$ cat src/rtl/vga_pattern_gen_if.sv
// Control inputs and video outputs of the VGA test-pattern generator.
// The generator connects through the slave modport; the pattern source/sink uses master.
interface vga_pattern_gen_if #(
    parameter int COLOR_W = 4
);
    logic [1:0]           MODE;
    logic [3*COLOR_W-1:0] SOLID_RGB;
    logic                 VGA_HSYNC;
    logic                 VGA_VSYNC;
    logic [COLOR_W-1:0]   VGA_R;
    logic [COLOR_W-1:0]   VGA_G;
    logic [COLOR_W-1:0]   VGA_B;
    logic                 ACTIVE;
    logic [9:0]           COL;
    logic [9:0]           ROW;
    logic                 FRAME_START;

    modport master (
        output MODE, SOLID_RGB,
        input  VGA_HSYNC, VGA_VSYNC, VGA_R, VGA_G, VGA_B, ACTIVE, COL, ROW, FRAME_START
    );

    modport slave (
        input  MODE, SOLID_RGB,
        output VGA_HSYNC, VGA_VSYNC, VGA_R, VGA_G, VGA_B, ACTIVE, COL, ROW, FRAME_START
    );
endinterface

$ cat src/rtl/vga_pattern_gen.sv
// VGA timing generator with four test patterns (solid, bars, checker, bouncing box).
// Every output is registered one cycle behind the column/row counters.
module vga_pattern_gen #(
    parameter int H_ACTIVE = 640,
    parameter int H_FP     = 16,
    parameter int H_SYNC   = 96,
    parameter int H_BP     = 48,
    parameter int V_ACTIVE = 480,
    parameter int V_FP     = 10,
    parameter int V_SYNC   = 2,
    parameter int V_BP     = 33,
    parameter int SYNC_POL = 0,
    parameter int COLOR_W  = 4,
    parameter int BOX_SIZE = 32
) (
    input  logic              FPGA_CLK,
    input  logic              FPGA_RST_N,
    vga_pattern_gen_if.slave  bus
);
    localparam int H_TOTAL = H_ACTIVE + H_FP + H_SYNC + H_BP;
    localparam int V_TOTAL = V_ACTIVE + V_FP + V_SYNC + V_BP;
    localparam int BAR_W   = H_ACTIVE / 8;
    localparam int RGB_W   = 3 * COLOR_W;

    localparam logic [9:0]  H_LAST  = 10'(H_TOTAL - 1);
    localparam logic [9:0]  V_LAST  = 10'(V_TOTAL - 1);
    localparam logic [10:0] H_ACT   = 11'(H_ACTIVE);
    localparam logic [10:0] V_ACT   = 11'(V_ACTIVE);
    localparam logic [10:0] HS_BEG  = 11'(H_ACTIVE + H_FP);
    localparam logic [10:0] HS_END  = 11'(H_ACTIVE + H_FP + H_SYNC);
    localparam logic [10:0] VS_BEG  = 11'(V_ACTIVE + V_FP);
    localparam logic [10:0] VS_END  = 11'(V_ACTIVE + V_FP + V_SYNC);
    localparam logic [9:0]  BX_MAX  = 10'(H_ACTIVE - BOX_SIZE);
    localparam logic [9:0]  BY_MAX  = 10'(V_ACTIVE - BOX_SIZE);
    localparam logic [10:0] BOX     = 11'(BOX_SIZE);
    localparam logic        POL     = 1'(SYNC_POL);

    logic [9:0]       col_cnt, row_cnt;
    logic [1:0]       mode_q;
    logic [RGB_W-1:0] solid_q;
    logic [9:0]       bx, by;
    logic             dx, dy;

    logic             at_origin, col_wrap, frame_wrap;
    logic [1:0]       mode_eff;
    logic [RGB_W-1:0] solid_eff;
    logic [10:0]      col_x, row_x;
    logic             hs_c, vs_c, act_c, in_box;
    logic [2:0]       bar;
    logic [RGB_W-1:0] rgb_c;
    logic [10:0]      bx_step, by_step;

    // One bounce step on one axis: returns {new_dir_up, new_pos}.
    function automatic logic [10:0] axis_step(input logic [9:0] p, input logic up,
                                              input logic [9:0] pmax);
        logic [9:0] np;
        logic       nd;
        nd = up;
        np = p;
        if (up) begin
            if (p == pmax) begin
                nd = 1'b0;
                if (p != 10'd0) np = p - 10'd1;
            end else begin
                np = p + 10'd1;
            end
        end else begin
            if (p == 10'd0) begin
                nd = 1'b1;
                if (p != pmax) np = p + 10'd1;
            end else begin
                np = p - 10'd1;
            end
        end
        return {nd, np};
    endfunction

    assign at_origin  = (col_cnt == 10'd0) && (row_cnt == 10'd0);
    assign col_wrap   = (col_cnt == H_LAST);
    assign frame_wrap = col_wrap && (row_cnt == V_LAST);
    assign col_x      = {1'b0, col_cnt};
    assign row_x      = {1'b0, row_cnt};

    // The origin pixel already uses the freshly sampled controls.
    assign mode_eff  = at_origin ? bus.MODE      : mode_q;
    assign solid_eff = at_origin ? bus.SOLID_RGB : solid_q;

    assign bx_step = axis_step(bx, dx, BX_MAX);
    assign by_step = axis_step(by, dy, BY_MAX);

    always_comb begin
        hs_c   = (col_x >= HS_BEG) && (col_x < HS_END);
        vs_c   = (row_x >= VS_BEG) && (row_x < VS_END);
        act_c  = (col_x < H_ACT) && (row_x < V_ACT);
        in_box = (col_x >= {1'b0, bx}) && (col_x < {1'b0, bx} + BOX) &&
                 (row_x >= {1'b0, by}) && (row_x < {1'b0, by} + BOX);
        bar = 3'd0;
        for (int i = 1; i < 8; i++) begin
            if (col_x >= 11'(i * BAR_W)) bar = 3'(i);
        end
        rgb_c = '0;
        case (mode_eff)
            2'd0: rgb_c = solid_eff;
            2'd1: rgb_c = {{COLOR_W{bar[2]}}, {COLOR_W{bar[1]}}, {COLOR_W{bar[0]}}};
            2'd2: rgb_c = {RGB_W{col_cnt[4] ^ row_cnt[4]}};
            default: rgb_c = {RGB_W{in_box}};
        endcase
        if (!act_c) rgb_c = '0;
    end

    always_ff @(posedge FPGA_CLK) begin
        if (!FPGA_RST_N) begin
            col_cnt         <= '0;
            row_cnt         <= '0;
            mode_q          <= '0;
            solid_q         <= '0;
            bx              <= '0;
            by              <= '0;
            dx              <= 1'b1;
            dy              <= 1'b1;
            bus.VGA_HSYNC   <= ~POL;
            bus.VGA_VSYNC   <= ~POL;
            bus.ACTIVE      <= 1'b0;
            bus.COL         <= '0;
            bus.ROW         <= '0;
            bus.FRAME_START <= 1'b0;
            bus.VGA_R       <= '0;
            bus.VGA_G       <= '0;
            bus.VGA_B       <= '0;
        end else begin
            col_cnt <= col_wrap ? 10'd0 : col_cnt + 10'd1;
            if (col_wrap) row_cnt <= (row_cnt == V_LAST) ? 10'd0 : row_cnt + 10'd1;
            if (at_origin) begin
                mode_q  <= bus.MODE;
                solid_q <= bus.SOLID_RGB;
            end
            // Box moves on the wrap edge so the whole next frame sees one position.
            if (frame_wrap) begin
                {dx, bx} <= bx_step;
                {dy, by} <= by_step;
            end
            bus.VGA_HSYNC   <= hs_c ? POL : ~POL;
            bus.VGA_VSYNC   <= vs_c ? POL : ~POL;
            bus.ACTIVE      <= act_c;
            bus.COL         <= col_cnt;
            bus.ROW         <= row_cnt;
            bus.FRAME_START <= at_origin;
            {bus.VGA_R, bus.VGA_G, bus.VGA_B} <= rgb_c;
        end
    end
endmodule

$ cat src/flat_wrapper.sv
// flat-port wrapper written by rule: the top's interface ports become plain ports
module vga_pattern_gen_flat 
#(
    parameter int H_ACTIVE = 640,
    parameter int H_FP     = 16,
    parameter int H_SYNC   = 96,
    parameter int H_BP     = 48,
    parameter int V_ACTIVE = 480,
    parameter int V_FP     = 10,
    parameter int V_SYNC   = 2,
    parameter int V_BP     = 33,
    parameter int SYNC_POL = 0,
    parameter int COLOR_W  = 4,
    parameter int BOX_SIZE = 32
)
  (FPGA_CLK, FPGA_RST_N, bus_MODE, bus_SOLID_RGB, bus_VGA_HSYNC, bus_VGA_VSYNC, bus_VGA_R, bus_VGA_G, bus_VGA_B, bus_ACTIVE, bus_COL, bus_ROW, bus_FRAME_START);
  vga_pattern_gen_if #(.COLOR_W(COLOR_W)) bus_i ();
  input  logic FPGA_CLK;
  input  logic FPGA_RST_N;
  input wire logic [$bits(bus_i.MODE)-1:0] bus_MODE;
  input wire logic [$bits(bus_i.SOLID_RGB)-1:0] bus_SOLID_RGB;
  output wire logic [$bits(bus_i.VGA_HSYNC)-1:0] bus_VGA_HSYNC;
  output wire logic [$bits(bus_i.VGA_VSYNC)-1:0] bus_VGA_VSYNC;
  output wire logic [$bits(bus_i.VGA_R)-1:0] bus_VGA_R;
  output wire logic [$bits(bus_i.VGA_G)-1:0] bus_VGA_G;
  output wire logic [$bits(bus_i.VGA_B)-1:0] bus_VGA_B;
  output wire logic [$bits(bus_i.ACTIVE)-1:0] bus_ACTIVE;
  output wire logic [$bits(bus_i.COL)-1:0] bus_COL;
  output wire logic [$bits(bus_i.ROW)-1:0] bus_ROW;
  output wire logic [$bits(bus_i.FRAME_START)-1:0] bus_FRAME_START;
  assign bus_i.MODE = bus_MODE;
  assign bus_i.SOLID_RGB = bus_SOLID_RGB;
  assign bus_VGA_HSYNC = bus_i.VGA_HSYNC;
  assign bus_VGA_VSYNC = bus_i.VGA_VSYNC;
  assign bus_VGA_R = bus_i.VGA_R;
  assign bus_VGA_G = bus_i.VGA_G;
  assign bus_VGA_B = bus_i.VGA_B;
  assign bus_ACTIVE = bus_i.ACTIVE;
  assign bus_COL = bus_i.COL;
  assign bus_ROW = bus_i.ROW;
  assign bus_FRAME_START = bus_i.FRAME_START;
  vga_pattern_gen #(.H_ACTIVE(H_ACTIVE), .H_FP(H_FP), .H_SYNC(H_SYNC), .H_BP(H_BP), .V_ACTIVE(V_ACTIVE), .V_FP(V_FP), .V_SYNC(V_SYNC), .V_BP(V_BP), .SYNC_POL(SYNC_POL), .COLOR_W(COLOR_W), .BOX_SIZE(BOX_SIZE)) u_core (.FPGA_CLK(FPGA_CLK), .FPGA_RST_N(FPGA_RST_N), .bus(bus_i));
endmodule
$ cat config.mk
export PLATFORM = asap7
export DESIGN_NAME = vga_pattern_gen_flat
export DESIGN_NICKNAME = d
export VERILOG_FILES = /design/src/rtl/vga_pattern_gen_if.sv /design/src/rtl/vga_pattern_gen.sv /design/src/flat_wrapper.sv
export SDC_FILE = /design/constraint.sdc
export NUM_CORES = 1
export LEC_CHECK = 0
export ABC_CLOCK_PERIOD_IN_PS = 850
export BUFFER_PORTS_ARGS = -buffer_cell BUFx2_ASAP7_75t_R
export CAP_MARGIN = 15
export CORE_MARGIN = 2
export CORE_UTILIZATION = 55
export CORNER = BC
export DETAILED_ROUTE_END_ITERATION = 10
export GPL_TIMING_DRIVEN = 0
export PLACE_DENSITY = 0.86
export RECOVER_POWER = 25
export SETUP_SLACK_MARGIN = 2.0
export SLEW_MARGIN = 30
export SYNTH_ARGS = -nofsm -noshare
export SYNTH_HDL_FRONTEND = slang
export SYNTH_SLANG_ARGS = --single-unit
$ cat constraint.sdc
# times in ps, capacitances in fF
create_clock -name FPGA_CLK -period 850 [get_ports FPGA_CLK]
set_input_delay 127.5 -clock FPGA_CLK [delete_from_list [all_inputs] [get_ports FPGA_CLK]]
set_output_delay 127.5 -clock FPGA_CLK [all_outputs]
set_load 5 [all_outputs]
==> results of run 1 <==
==> cell usage after synthesis <==
master and count:
BUFx2 41, AND5x1 3, AND2x4 1, OR5x1 4
AO221x1 6, AOI221x1 2, OAI21x1 11, AO211x2 1
AOI22x1 2, XNOR2x1 2, AND2x2 70, INVx1 83
BUFx6f 1, OA22x2 1, AO21x1 39, AO32x1 3
AND3x1 39, OR3x1 38, OR3x2 1, XNOR2x2 21
NOR3x1 2, NOR2x1 11, NAND3x1 2, XOR2x2 11
NAND2x1 37, AND4x1 14, OA31x2 4, OA222x2 1
AOI21x1 3, OR4x1 11, OA21x2 32, OA211x2 8
AO22x1 5, DFFHQNx1 92, OR2x2 6, BUFx3 1
AO31x2 1, MAJx2 9
==> layer usage <==
metal | GRT usage (%) | share of wire, % | vias to the layer above
M7 | 0 | 0 | -
M6 | 0 | 0 | 0
M5 | 1.64 | 1.8 | 0
M4 | 1.64 | 9.8 | 33
M3 | 14.9 | 50 | 348
M2 | 16.3 | 38 | 2859
M1 | - | - | 2181
==> cells in the final DEF (no fill, tap or decap), types with 3 or more instances in the layout <==
master and n:
OAI21x1 11, OA31x2 4, XNOR2x2 21, NAND2x1 37, OA211x2 8, OR3x1 38, OR4x1 11, BUFx4 9
OR2x2 6, AO21x1 39, DFFHQNx1 92, AO32x1 3, MAJx2 9, AND4x1 14, AND3x1 39, XOR2x2 11
NOR2x1 11, AO22x1 5, AND2x2 70, BUFx2 93, OR5x1 4, AND5x1 3, OA21x2 32, AOI21x1 3
INVx1 83, AO221x1 6
==> flip-flops by register name (all words and copies together), names as in the netlist <==
| register | count |
|---|---|
| u_core.bus.VGA_R | 4 |
| u_core.bus.ACTIVE | 1 |
| u_core.solid_q | 12 |
| u_core.col_cnt | 10 |
| u_core.bus.VGA_HSYNC | 1 |
| u_core.bus.VGA_G | 4 |
| u_core.bus.VGA_B | 4 |
| u_core.bus.FRAME_START | 1 |
| u_core.bus.ROW | 10 |
| u_core.by | 10 |
| u_core.dx | 1 |
| u_core.dy | 1 |
| u_core.bus.VGA_VSYNC | 1 |
| u_core.mode_q | 2 |
| u_core.row_cnt | 10 |
| u_core.bx | 10 |
| u_core.bus.COL | 10 |
==> cell families after synthesis <==
family | synth area share (%)
AOI/OAI and AO/OA | 17.8
xor gates and xnor gates | 7.24
adders and majority gates | 1.56
buffers and inverters | 9.06
DFF | 35.5
and+or+nand+nor | 28.9
==> critical path, cell delays in order (launching register included) <==
cell,delay (ps)
DFFHQNx1,56
OR4x1,37
OR2x2,25
OR5x1,33
BUFx2,24
OR5x1,35
BUFx2,24
BUFx2,27
AO21x1,21
XOR2x2,24
AND2x2,14
==> through the flow <==
| step | hold WS (ps) | instance area [sq um] | utilization, % | cells | worst slack, ps |
|---|---|---|---|---|---|
| 3_5_place_dp | 47.9 | 81.8 | 61.9 | 754 | 525 |
| 4_1_cts | 47.5 | 83.7 | 63.3 | 768 | 528 |
| 6_report | 47.3 | 83.7 | 63.3 | 768 | 519 |
| 3_3_place_gp | 47.0 | 81.8 | 61.9 | 754 | 526 |
| 2_1_floorplan | 45.5 | 75.7 | - | 619 | 545 |
| 5_1_grt | 50.4 | 83.7 | 63.3 | 768 | 514 |
==> layout make-up <==
type | count | area, sq um | share of cell area [%]
plain buffers | 43 | 3.21 | 3.83
clock buffers | 12 | 1.71 | 2.04
clock inverters | 2 | 0.175 | 0.209
inverters | 83 | 3.63 | 4.34
multi-input cells | 401 | 42.0 | 50.2
flip-flops and latches | 92 | 26.8 | 32.1
well taps | 84 | 2.45 | 2.93
repair buffers | 51 | 3.72 | 4.44
==> worst max path at each step <==
stage	start	to	slack, ps	cells after the start
floorplan	u_core.col_cnt[3]$_SDFF_PP0_	u_core.row_cnt[8]$_SDFFE_PN0P_	545	10
global placement	u_core.col_cnt[3]$_SDFF_PP0_	u_core.by[4]$_SDFFE_PN0P_	526	10
detailed placement	u_core.col_cnt[3]$_SDFF_PP0_	u_core.by[4]$_SDFFE_PN0P_	525	10
CTS	u_core.col_cnt[3]$_SDFF_PP0_	u_core.by[2]$_SDFFE_PN0P_	528	10
global route	u_core.col_cnt[3]$_SDFF_PP0_	u_core.by[2]$_SDFFE_PN0P_	514	10
finish	u_core.col_cnt[3]$_SDFF_PP0_	u_core.by[4]$_SDFFE_PN0P_	519	10
==> power by group through the flow <==
stage	Clock (uW)	Sequential, uW	Combinational [uW]
floorplan	0	181	41.8
global placement	0	182	50.4
detailed placement	0	182	51.1
CTS	109	175	51.3
global route	114	175	53.3
finish	108	175	51.1
==> flow_summary.toml, run 1 <==
[worst_hold_path]
holdPathEnd = "u_core.bus.VGA_HSYNC$_SDFF_PN1_"
holdPathStages = 2
hp-class = "reg2reg"
worstHoldStart = "u_core.col_cnt[5]$_SDFF_PP0_"

[clock_tree]
cts_resized = 0
cts.path.max_buffers = 2
h-tree-depth = 3
clk_latency_ps = 48
clk_pin_slew_ps = 21
cts.sinks = 92
cts_root_buffer = "BUFx4"
postCtsSetupBuffers = 0
cts_buffers = 9
cts_tree = "built"
cts_hold_buf = 0

[yosys]
synth.top_cell.area_share_pct = 35.5
yosysSeqAreaShare_pct = 35.5
syn_nets = 635
ys_seq_elements = 92
synthTopCellsByArea = "DFFHQNx1 (35%), AND2x2 (8.1%), INVx1 (4.8%), AND3x1 (4.5%), AO21x1 (4.5%)"
synthesis.area_sq_um = 75.7
syn-instance-count = 619
ys_types = 38
synth_largest_area_cell = "DFFHQNx1"
postSynthAreaPerCell_sq_um = 0.122
yosysWarnings = 1

[die]
die_x_um = 15.7
initial_core_util_pct = 57.2
fp.dieArea_sq_um = 247
rows = 42
core_area_sq_um = 132
pin_count = 52
die_y_um = 15.7

[status]
outcome = "completed"

[flow_run]
drv_cap = 0

[drt]
vias_per_cell = 7.06
ant_nets = 0
drtIter0Drc = 124
drcViolationCount = 0
dr.pass1.iters = 4
drt-total-wl_um = 1460
num_vias = 5421
wire_per_inst_um = 1.90
wl_m2_um = 554
wl_m3_um = 735
m4_length_um = 144

[pwr]
power.total_uw = 334
ir_drop_uv = 1450
pwr_density_cell_mw_per_mm2 = 4000
power_switching_uw = 84.5
power_frac_seq_pct = 52.4
power.internal_uw = 250
power_frac_comb_pct = 15.3
leakage_uw = 0.0587
power.share.clock_pct = 32.3
swShare_pct = 25.3

[critical_path]
reg2reg_slack_ps = 519
timing.rr.start = "u_core.col_cnt[3]$_SDFF_PP0_"
r2r_end = "u_core.by[4]$_SDFFE_PN0P_"
start_kind = "register"
worst-r2r-cell-count = 10
cp_data_arrival_time_ps = 372
cp_data_required_time_ps = 891
critPathMaxFanout = 10
crit_path_end_kind = "register"
critical_path_class = "reg2reg"

[cells_and_area]
antenna_cells = 0
fillers = 643
drive_gt1_share_pct = 40.2
nets = 697
area_growth_pct = 10.6

[placed_design]
port_buffers = 51
gp_congestion = 0.556
dpl.hpwl_um = 1120

[sta]
drv_slew = 0
rsz0062_at_grt = "no"
relSlewSlack_pct = 76.9
worst_slew_pin_slew_ps = 73.8
min_period_ps = 331
setup_viol = 0
hold_violations = 0
clock_skew_ps = 3.51
fmax_mhz = 3020
period_share_pct = 38.9
finalSetupTns_ps = 0

[global_routing]
gr-total-overflow = 0
grt_pass1_wl_um = 2360
grt_pass1_vias = 4956
grt_usage_pct = 7.16
grt_max_degree = 15
(Power assumes the default switching activity.)
==> inputs of run 2 (changes only) <==
--- a/config.mk
+++ b/config.mk
@@ -5,15 +5,15 @@
 export SDC_FILE = /design/constraint.sdc
 export NUM_CORES = 1
 export LEC_CHECK = 0
-export ABC_CLOCK_PERIOD_IN_PS = 850
+export ABC_CLOCK_PERIOD_IN_PS = 290
 export BUFFER_PORTS_ARGS = -buffer_cell BUFx2_ASAP7_75t_R
 export CAP_MARGIN = 15
 export CORE_MARGIN = 2
-export CORE_UTILIZATION = 55
+export CORE_UTILIZATION = 54
 export CORNER = BC
 export DETAILED_ROUTE_END_ITERATION = 10
 export GPL_TIMING_DRIVEN = 0
-export PLACE_DENSITY = 0.86
+export PLACE_DENSITY = 0.88
 export RECOVER_POWER = 25
 export SETUP_SLACK_MARGIN = 2.0
 export SLEW_MARGIN = 30
==> constraint.sdc (replaced) <==
# times in ps, capacitances in fF
create_clock -name FPGA_CLK -period 290 [get_ports FPGA_CLK]
set_input_delay 43.5 -clock FPGA_CLK [delete_from_list [all_inputs] [get_ports FPGA_CLK]]
set_output_delay 43.5 -clock FPGA_CLK [all_outputs]
set_load 5 [all_outputs]
==> run 2 against run 1 <==
Effect of this change: total power increased to 2.9 times the previous value; sequential power increased to 2.9 times the previous value; clock skew is 1.1 ps higher; critical path depth did not move; wire length is 1.8% higher; largest power group unchanged; global-route usage increased by 0.14 points; worst hold slack lost 26 ps; die area increased by 1.4%; design area increased by 1.6%; clock-buffer cell count stayed put; combinational power increased to 3.0 times the previous value; highest routed layer unchanged.
==> flow_summary.toml, run 2 (synthesis gave the netlist of run 1 again) <==
[global_routing]
grt_pass1_wl_um = 2400
gr-total-overflow = 0
grt_usage_pct = 7.29
grt_max_degree = 17
grt_pass1_vias = 4978

[die]
initial_core_util_pct = 55.4
die_x_um = 15.8
rows = 43
pin_count = 52
core_area_sq_um = 137
die_y_um = 15.8
fp.dieArea_sq_um = 251

[worst_hold_path]
hp-class = "in2reg"
worstHoldStart = "bus_SOLID_RGB[2]"
holdPathStages = 3
holdPathEnd = "u_core.solid_q[2]$_SDFF_PN0_"

[clock_tree]
cts_root_buffer = "BUFx4"
clk_latency_ps = 50
cts.sinks = 92
cts.path.max_buffers = 2
cts_tree = "built"
cts_buffers = 9
h-tree-depth = 3
clk_pin_slew_ps = 23

[sta]
worst_slew_pin_slew_ps = 57.1
rsz0062_at_grt = "no"
relSlewSlack_pct = 82.2
period_share_pct = 97.3
fmax_mhz = 3540
hold_violations = 0
worst_slack_ps = 7.90
finalHoldWorstSlack_ps = 21.3
min_period_ps = 282
finalSetupTns_ps = 0
drv_slew = 0
setup_viol = 0
clock_skew_ps = 4.63

[cells_and_area]
final_common_cell = "BUFx2"
fillers = 659
largest_reg_flops = 12
register_area_sq_um = 26.9
antenna_cells = 0
final_cell_mix = "BUFx2 (91), DFFHQNx1 (90), INVx1 (83)"
drive_gt1_share_pct = 42.0
area_growth_pct = 12.4
multi_input_area_sq_um = 42.1
regMostFlops = "u_core.solid_q"
nets = 708
stdcell_count = 783

[critical_path]
crit_slowest_cell = "DFFHQNx2"
reg2reg_slack_ps = 8
start_kind = "register"
r2r_end = "u_core.bus.VGA_R[2]$_SDFF_PN0_"
critical_path_class = "reg2reg"
crit_top_cell = "AND4x1"
cp_slowest_stage_delay_ps = 44
critical_path.cell_chain = "BUFx2 -> AND4x1 -> AND4x2 -> AND4x1 -> AOI21x1 -> OR4x1 -> AOI221x1 -> AND4x1 -> BUFx6f -> OA31x2"
cp_data_arrival_time_ps = 323
critPathBufInv = 2
worst-r2r-cell-count = 10
critPathMaxFanout = 10
crit_path_end_kind = "register"
startpoint = "u_core.col_cnt[0]$_SDFF_PP0_"
crit_family = "simple AND/OR/NAND/NOR gates"
cp_data_required_time_ps = 331
timing.rr.start = "u_core.col_cnt[0]$_SDFF_PP0_"

[drt]
drtIter0Drc = 168
wire_per_inst_um = 1.90
dr.pass1.iters = 4
num_vias = 5475
drt-total-wl_um = 1490
vias_per_cell = 6.99
ant_nets = 0
drcViolationCount = 0

[placed_design]
dp.cells = 756
port_buffers = 51
gp_congestion = 0.575
dpl.hpwl_um = 1120
dp_slack_ps = -20.6

[flow_run]
drv_cap = 0

[pwr]
ir_drop_uv = 3550
power.total_uw = 973
leakage_uw = 0.0611
pwr_density_cell_mw_per_mm2 = 11400

[status]
outcome = "completed"
[run 2: changes by cell type in the layout (fill, tap and decap cells not counted)]
cell,change
AND4x2,+2
NAND2x1,-1
BUFx24,-1
DFFHQNx2,+2
BUFx6f,+3
NAND2x2,+1
BUFx12,+1
INVx5,+2
AND4x1,-2
DFFHQNx1,-2
BUFx2,-2
BUFx3,+10
[run 2: stage by stage]
stage / util, % / instance area, sq um
final: 62.2 / 85.0
after global routing: 62.2 / 85.0
after CTS: 61.8 / 84.4
after detailed placement: 60.0 / 82.0
after global placement: 60.0 / 82.0
after floorplan: - / 75.7
[run 2: worst max-delay path by stage]
stage | to | slack, ps | cells after the start
after floorplan | u_core.row_cnt[8]$_SDFFE_PN0P_ | -1 | 10
after global routing | u_core.bus.VGA_R[3]$_SDFF_PN0_ | 2 | 10
final | u_core.bus.VGA_R[2]$_SDFF_PN0_ | 8 | 10
after detailed placement | u_core.row_cnt[8]$_SDFFE_PN0P_ | -21 | 10
after CTS | u_core.bus.VGA_R[2]$_SDFF_PN0_ | 3 | 10
after global placement | u_core.by[4]$_SDFFE_PN0P_ | -14 | 10
[run 2: timing repair]
item / in CTS / in global routing
setup buffers: 6 / 5
pin swaps: 2 / 1
setup endpoints to repair: 32 / 18
hold buffers: 0 / 0
gates resized for setup: 5 / 7
[run 2: layer usage]
metal | vias up | global-route usage, % | wire length, um
M1 | 2205 | - | -
M2 | 2908 | 16.2 | 545
M4 | 37 | 1.46 | 151
M7 | - | 0 | 0
M6 | 0 | 0 | 0
M3 | 325 | 15.6 | 763
M5 | 0 | 1.82 | 30
[run 2: cell type report]
cell class | instances | share of cell area, %
clock buffer | 12 | 1.71
buffer | 43 | 4.15
timing repair buffer | 62 | 5.42
sequential | 92 | 31.6
clock inverter | 4 | 0.446
inverter | 83 | 4.27
multi-input combinational | 401 | 49.5
tap | 86 | 2.95
[run 2: worst reg2reg max path: cells and delay by family, from the launching register on]
kind / cells / stage delay, ps
AO/OA/AOI/OAI: 3 / 41
flip-flops: 1 / 44
buffers and inverters: 2 / 40
AND/OR/NAND/NOR: 5 / 148
[run 2: power breakdown]
| group | internal (uW) | switching [uW] | total, uW |
|---|---|---|---|
| Combinational | 73.8 | 80.3 | 154 |
| Sequential | 504 | 7.26 | 512 |
| Clock | 136 | 172 | 307 |
==> inputs of run 3 (changes only) <==
--- a/config.mk
+++ b/config.mk
@@ -5,17 +5,19 @@
 export SDC_FILE = /design/constraint.sdc
 export NUM_CORES = 1
 export LEC_CHECK = 0
+export ABC_AREA = 1
 export ABC_CLOCK_PERIOD_IN_PS = 290
-export BUFFER_PORTS_ARGS = -buffer_cell BUFx2_ASAP7_75t_R
 export CAP_MARGIN = 15
 export CORE_MARGIN = 2
-export CORE_UTILIZATION = 54
+export CORE_UTILIZATION = 55
 export CORNER = BC
 export DETAILED_ROUTE_END_ITERATION = 10
+export DONT_BUFFER_PORTS = 1
 export GPL_TIMING_DRIVEN = 0
-export PLACE_DENSITY = 0.88
+export PLACE_DENSITY = 0.86
 export RECOVER_POWER = 25
 export SETUP_SLACK_MARGIN = 2.0
+export SKIP_CTS_REPAIR_TIMING = 1
 export SLEW_MARGIN = 30
 export SYNTH_ARGS = -nofsm -noshare
 export SYNTH_HDL_FRONTEND = slang
==> run 3 against run 2 <==
Effect of this change: critical path depth grew 2; clock-buffer cell count is the same; utilization fell by 3.1 points; design area grew 8.1%; area after synthesis is 15% higher; die area increased by 9.8%; critical endpoint is now u_core.bus.VGA_G[2]$_SDFF_PN0_; highest routed layer unchanged.
==> flow_summary.toml, run 3 <==
[critical_path]
startpoint = "u_core.col_cnt[7]$_SDFF_PP0_"
cp_data_required_time_ps = 328
r2r_end = "u_core.bus.VGA_G[2]$_SDFF_PN0_"
cp_data_arrival_time_ps = 293
reg2reg_slack_ps = 35
worst-r2r-cell-count = 12
critPathMaxFanout = 10
critical_path_class = "reg2reg"
endpoint = "u_core.bus.VGA_G[2]$_SDFF_PN0_"
crit_path_end_kind = "register"
timing.rr.start = "u_core.col_cnt[7]$_SDFF_PP0_"
start_kind = "register"

[placed_design]
dpl.hpwl_um = 1280
port_buffers = 0
gp_congestion = 0.599

[yosys]
ys_seq_elements = 92
syn-instance-count = 723
yosysWarnings = 1
ys_types = 41
synth_flop_cell = "DFFHQNx1"
syn_nets = 739
async_reset_ff_share_pct = 0
postSynthAreaPerCell_sq_um = 0.121
synth_common_cells = "INVx1 (100), NOR2x1 (98), DFFHQNx1 (92), NAND2x1 (77), AOI21x1 (39)"
synthTopCellsByArea = "DFFHQNx1 (31%), NOR2x1 (9.8%), NAND2x1 (7.7%), AOI21x1 (5.2%), INVx1 (5.0%)"
synth.top_cell.area_share_pct = 30.7
yosys.cell_count.top_type = "INVx1"
synthesis.area_sq_um = 87.2
yosysSeqAreaShare_pct = 30.7
synth_largest_area_cell = "DFFHQNx1"

[cells_and_area]
final_common_cell = "INVx1"
fillers = 747
largest_reg_flops = 12
antenna_cells = 0
area_growth_pct = 5.36
final_cell_mix = "INVx1 (100), NOR2x1 (98), DFFHQNx1 (92)"
multi_input_area_sq_um = 51.2
drive_gt1_share_pct = 26.6
register_area_sq_um = 26.8
regMostFlops = "u_core.solid_q"
nets = 750

[drt]
wl_m2_um = 617
m4_length_um = 113
dr.pass1.iters = 3
drcViolationCount = 0
drt-total-wl_um = 1590
drtIter0Drc = 87
wl_m3_um = 830
vias_per_cell = 6.83
wire_per_inst_um = 1.91
num_vias = 5669
ant_nets = 0

[global_routing]
grt_pass1_wl_um = 2540
grt_pass1_vias = 5276
grt_max_degree = 16
grt_usage_pct = 6.98
gr-total-overflow = 0

[die]
initial_core_util_pct = 56.1
core_area_sq_um = 156
rows = 46
die_x_um = 16.6
fp.dieArea_sq_um = 275
die_y_um = 16.6
pin_count = 52

[clock_tree]
clk_latency_ps = 50
clk_pin_slew_ps = 21
cts_root_buffer = "BUFx4"
cts_buffers = 9
cts.sinks = 92
h-tree-depth = 3
cts_tree = "built"
cts.path.max_buffers = 2

[pwr]
leakage_uw = 0.0633
ir_drop_uv = 3600
pwr_density_cell_mw_per_mm2 = 10700

[sta]
rsz0062_at_grt = "no"
relSlewSlack_pct = 81.5
hold_violations = 0
drv_slew = 0
period_share_pct = 87.8
clock_skew_ps = 3.53
setup_viol = 0
fmax_mhz = 3930
min_period_ps = 255
worst_slew_pin_slew_ps = 59.1
finalSetupTns_ps = 0
finalHoldWorstSlack_ps = 7.98

[flow_run]
drv_cap = 0

[worst_hold_path]
hp-class = "in2reg"

[status]
outcome = "completed"
==> run 3: through the flow <==
step                      cells  util (%)  cell area [sq um]  total power, uW  worst slack (ps)
after detailed placement    815      57.8               89.9              658              44.7
after global placement      815      57.8               89.9              656              45.6
after global routing        830      59.1               91.9             1010              28.2
final                       830      59.1               91.9              987              35.2
after floorplan             723         -               87.2              646              59.5
after CTS                   830      59.2               92.0              990              47.1
==> run 3: worst min-delay path by stage <==
stage                     cells after the start  slack, ps                      endpoint                 startpoint
after floorplan                               1         42     u_core.by[1]$_SDFFE_PN0P_  u_core.by[1]$_SDFFE_PN0P_
after global placement                        1         43     u_core.by[1]$_SDFFE_PN0P_  u_core.by[1]$_SDFFE_PN0P_
after detailed placement                      1         44     u_core.by[1]$_SDFFE_PN0P_  u_core.by[1]$_SDFFE_PN0P_
after CTS                                     3          6  u_core.solid_q[9]$_SDFF_PN0_           bus_SOLID_RGB[9]
after global routing                          3          5  u_core.solid_q[9]$_SDFF_PN0_           bus_SOLID_RGB[9]
final                                         3          8  u_core.solid_q[9]$_SDFF_PN0_           bus_SOLID_RGB[9]
==> run 3: per-layer routing <==
layer | global-route usage (%) | vias to the layer above | part of all wire, %
M1 | - | 2300 | -
M4 | 1.92 | 31 | 7.1
M5 | 1.48 | 0 | 1.5
M7 | 0 | - | 0
M3 | 15.1 | 244 | 52
M2 | 14.9 | 3094 | 39
M6 | 0 | 0 | 0
==> run 3: where the power goes <==
| part | switching [uW] | total [uW] | internal [uW] | leakage (uW) |
|---|---|---|---|---|
| Sequential | 5.55 | 502 | 497 | 0.0149 |
| Combinational | 89.6 | 135 | 45.5 | 0.0466 |
| Clock | 175 | 349 | 174 | 0.00183 |
==> run 3: final cells by class <==
| cell class | instances | share of cell area (%) |
|---|---|---|
| plain buffers | 43 | 4.55 |
| clock buffers | 12 | 1.98 |
| clock inverters | 3 | 0.317 |
| inverters | 109 | 5.36 |
| multi-input cells | 479 | 55.7 |
| flip-flops and latches | 92 | 29.2 |
| well taps | 92 | 2.92 |
==> run 3: kinds of logic after synthesis <==
| kind of cell | count (synthesis) | share of synthesized area (%) |
|---|---|---|
| flip-flops | 92 | 30.7 |
| AND/OR/NAND/NOR | 300 | 34.3 |
| adder cells (fa/ha/maj) | 6 | 0.902 |
| XOR/XNOR | 24 | 4.41 |
| AO/OA/AOI/OAI | 149 | 19.1 |
| buffers and inverters | 152 | 10.5 |
==> run 3: worst max-delay path, stage by stage (launching register included) <==
cell and delay, ps:
DFFHQNx1 36, BUFx2 26, NAND2x2 14, INVx2 7
AND2x2 17, AND3x4 22, NAND2x1 17, INVx2 17
BUFx2 27, OA21x2 25, NOR2x2 8, NOR2x1 11
AOI21x1 10
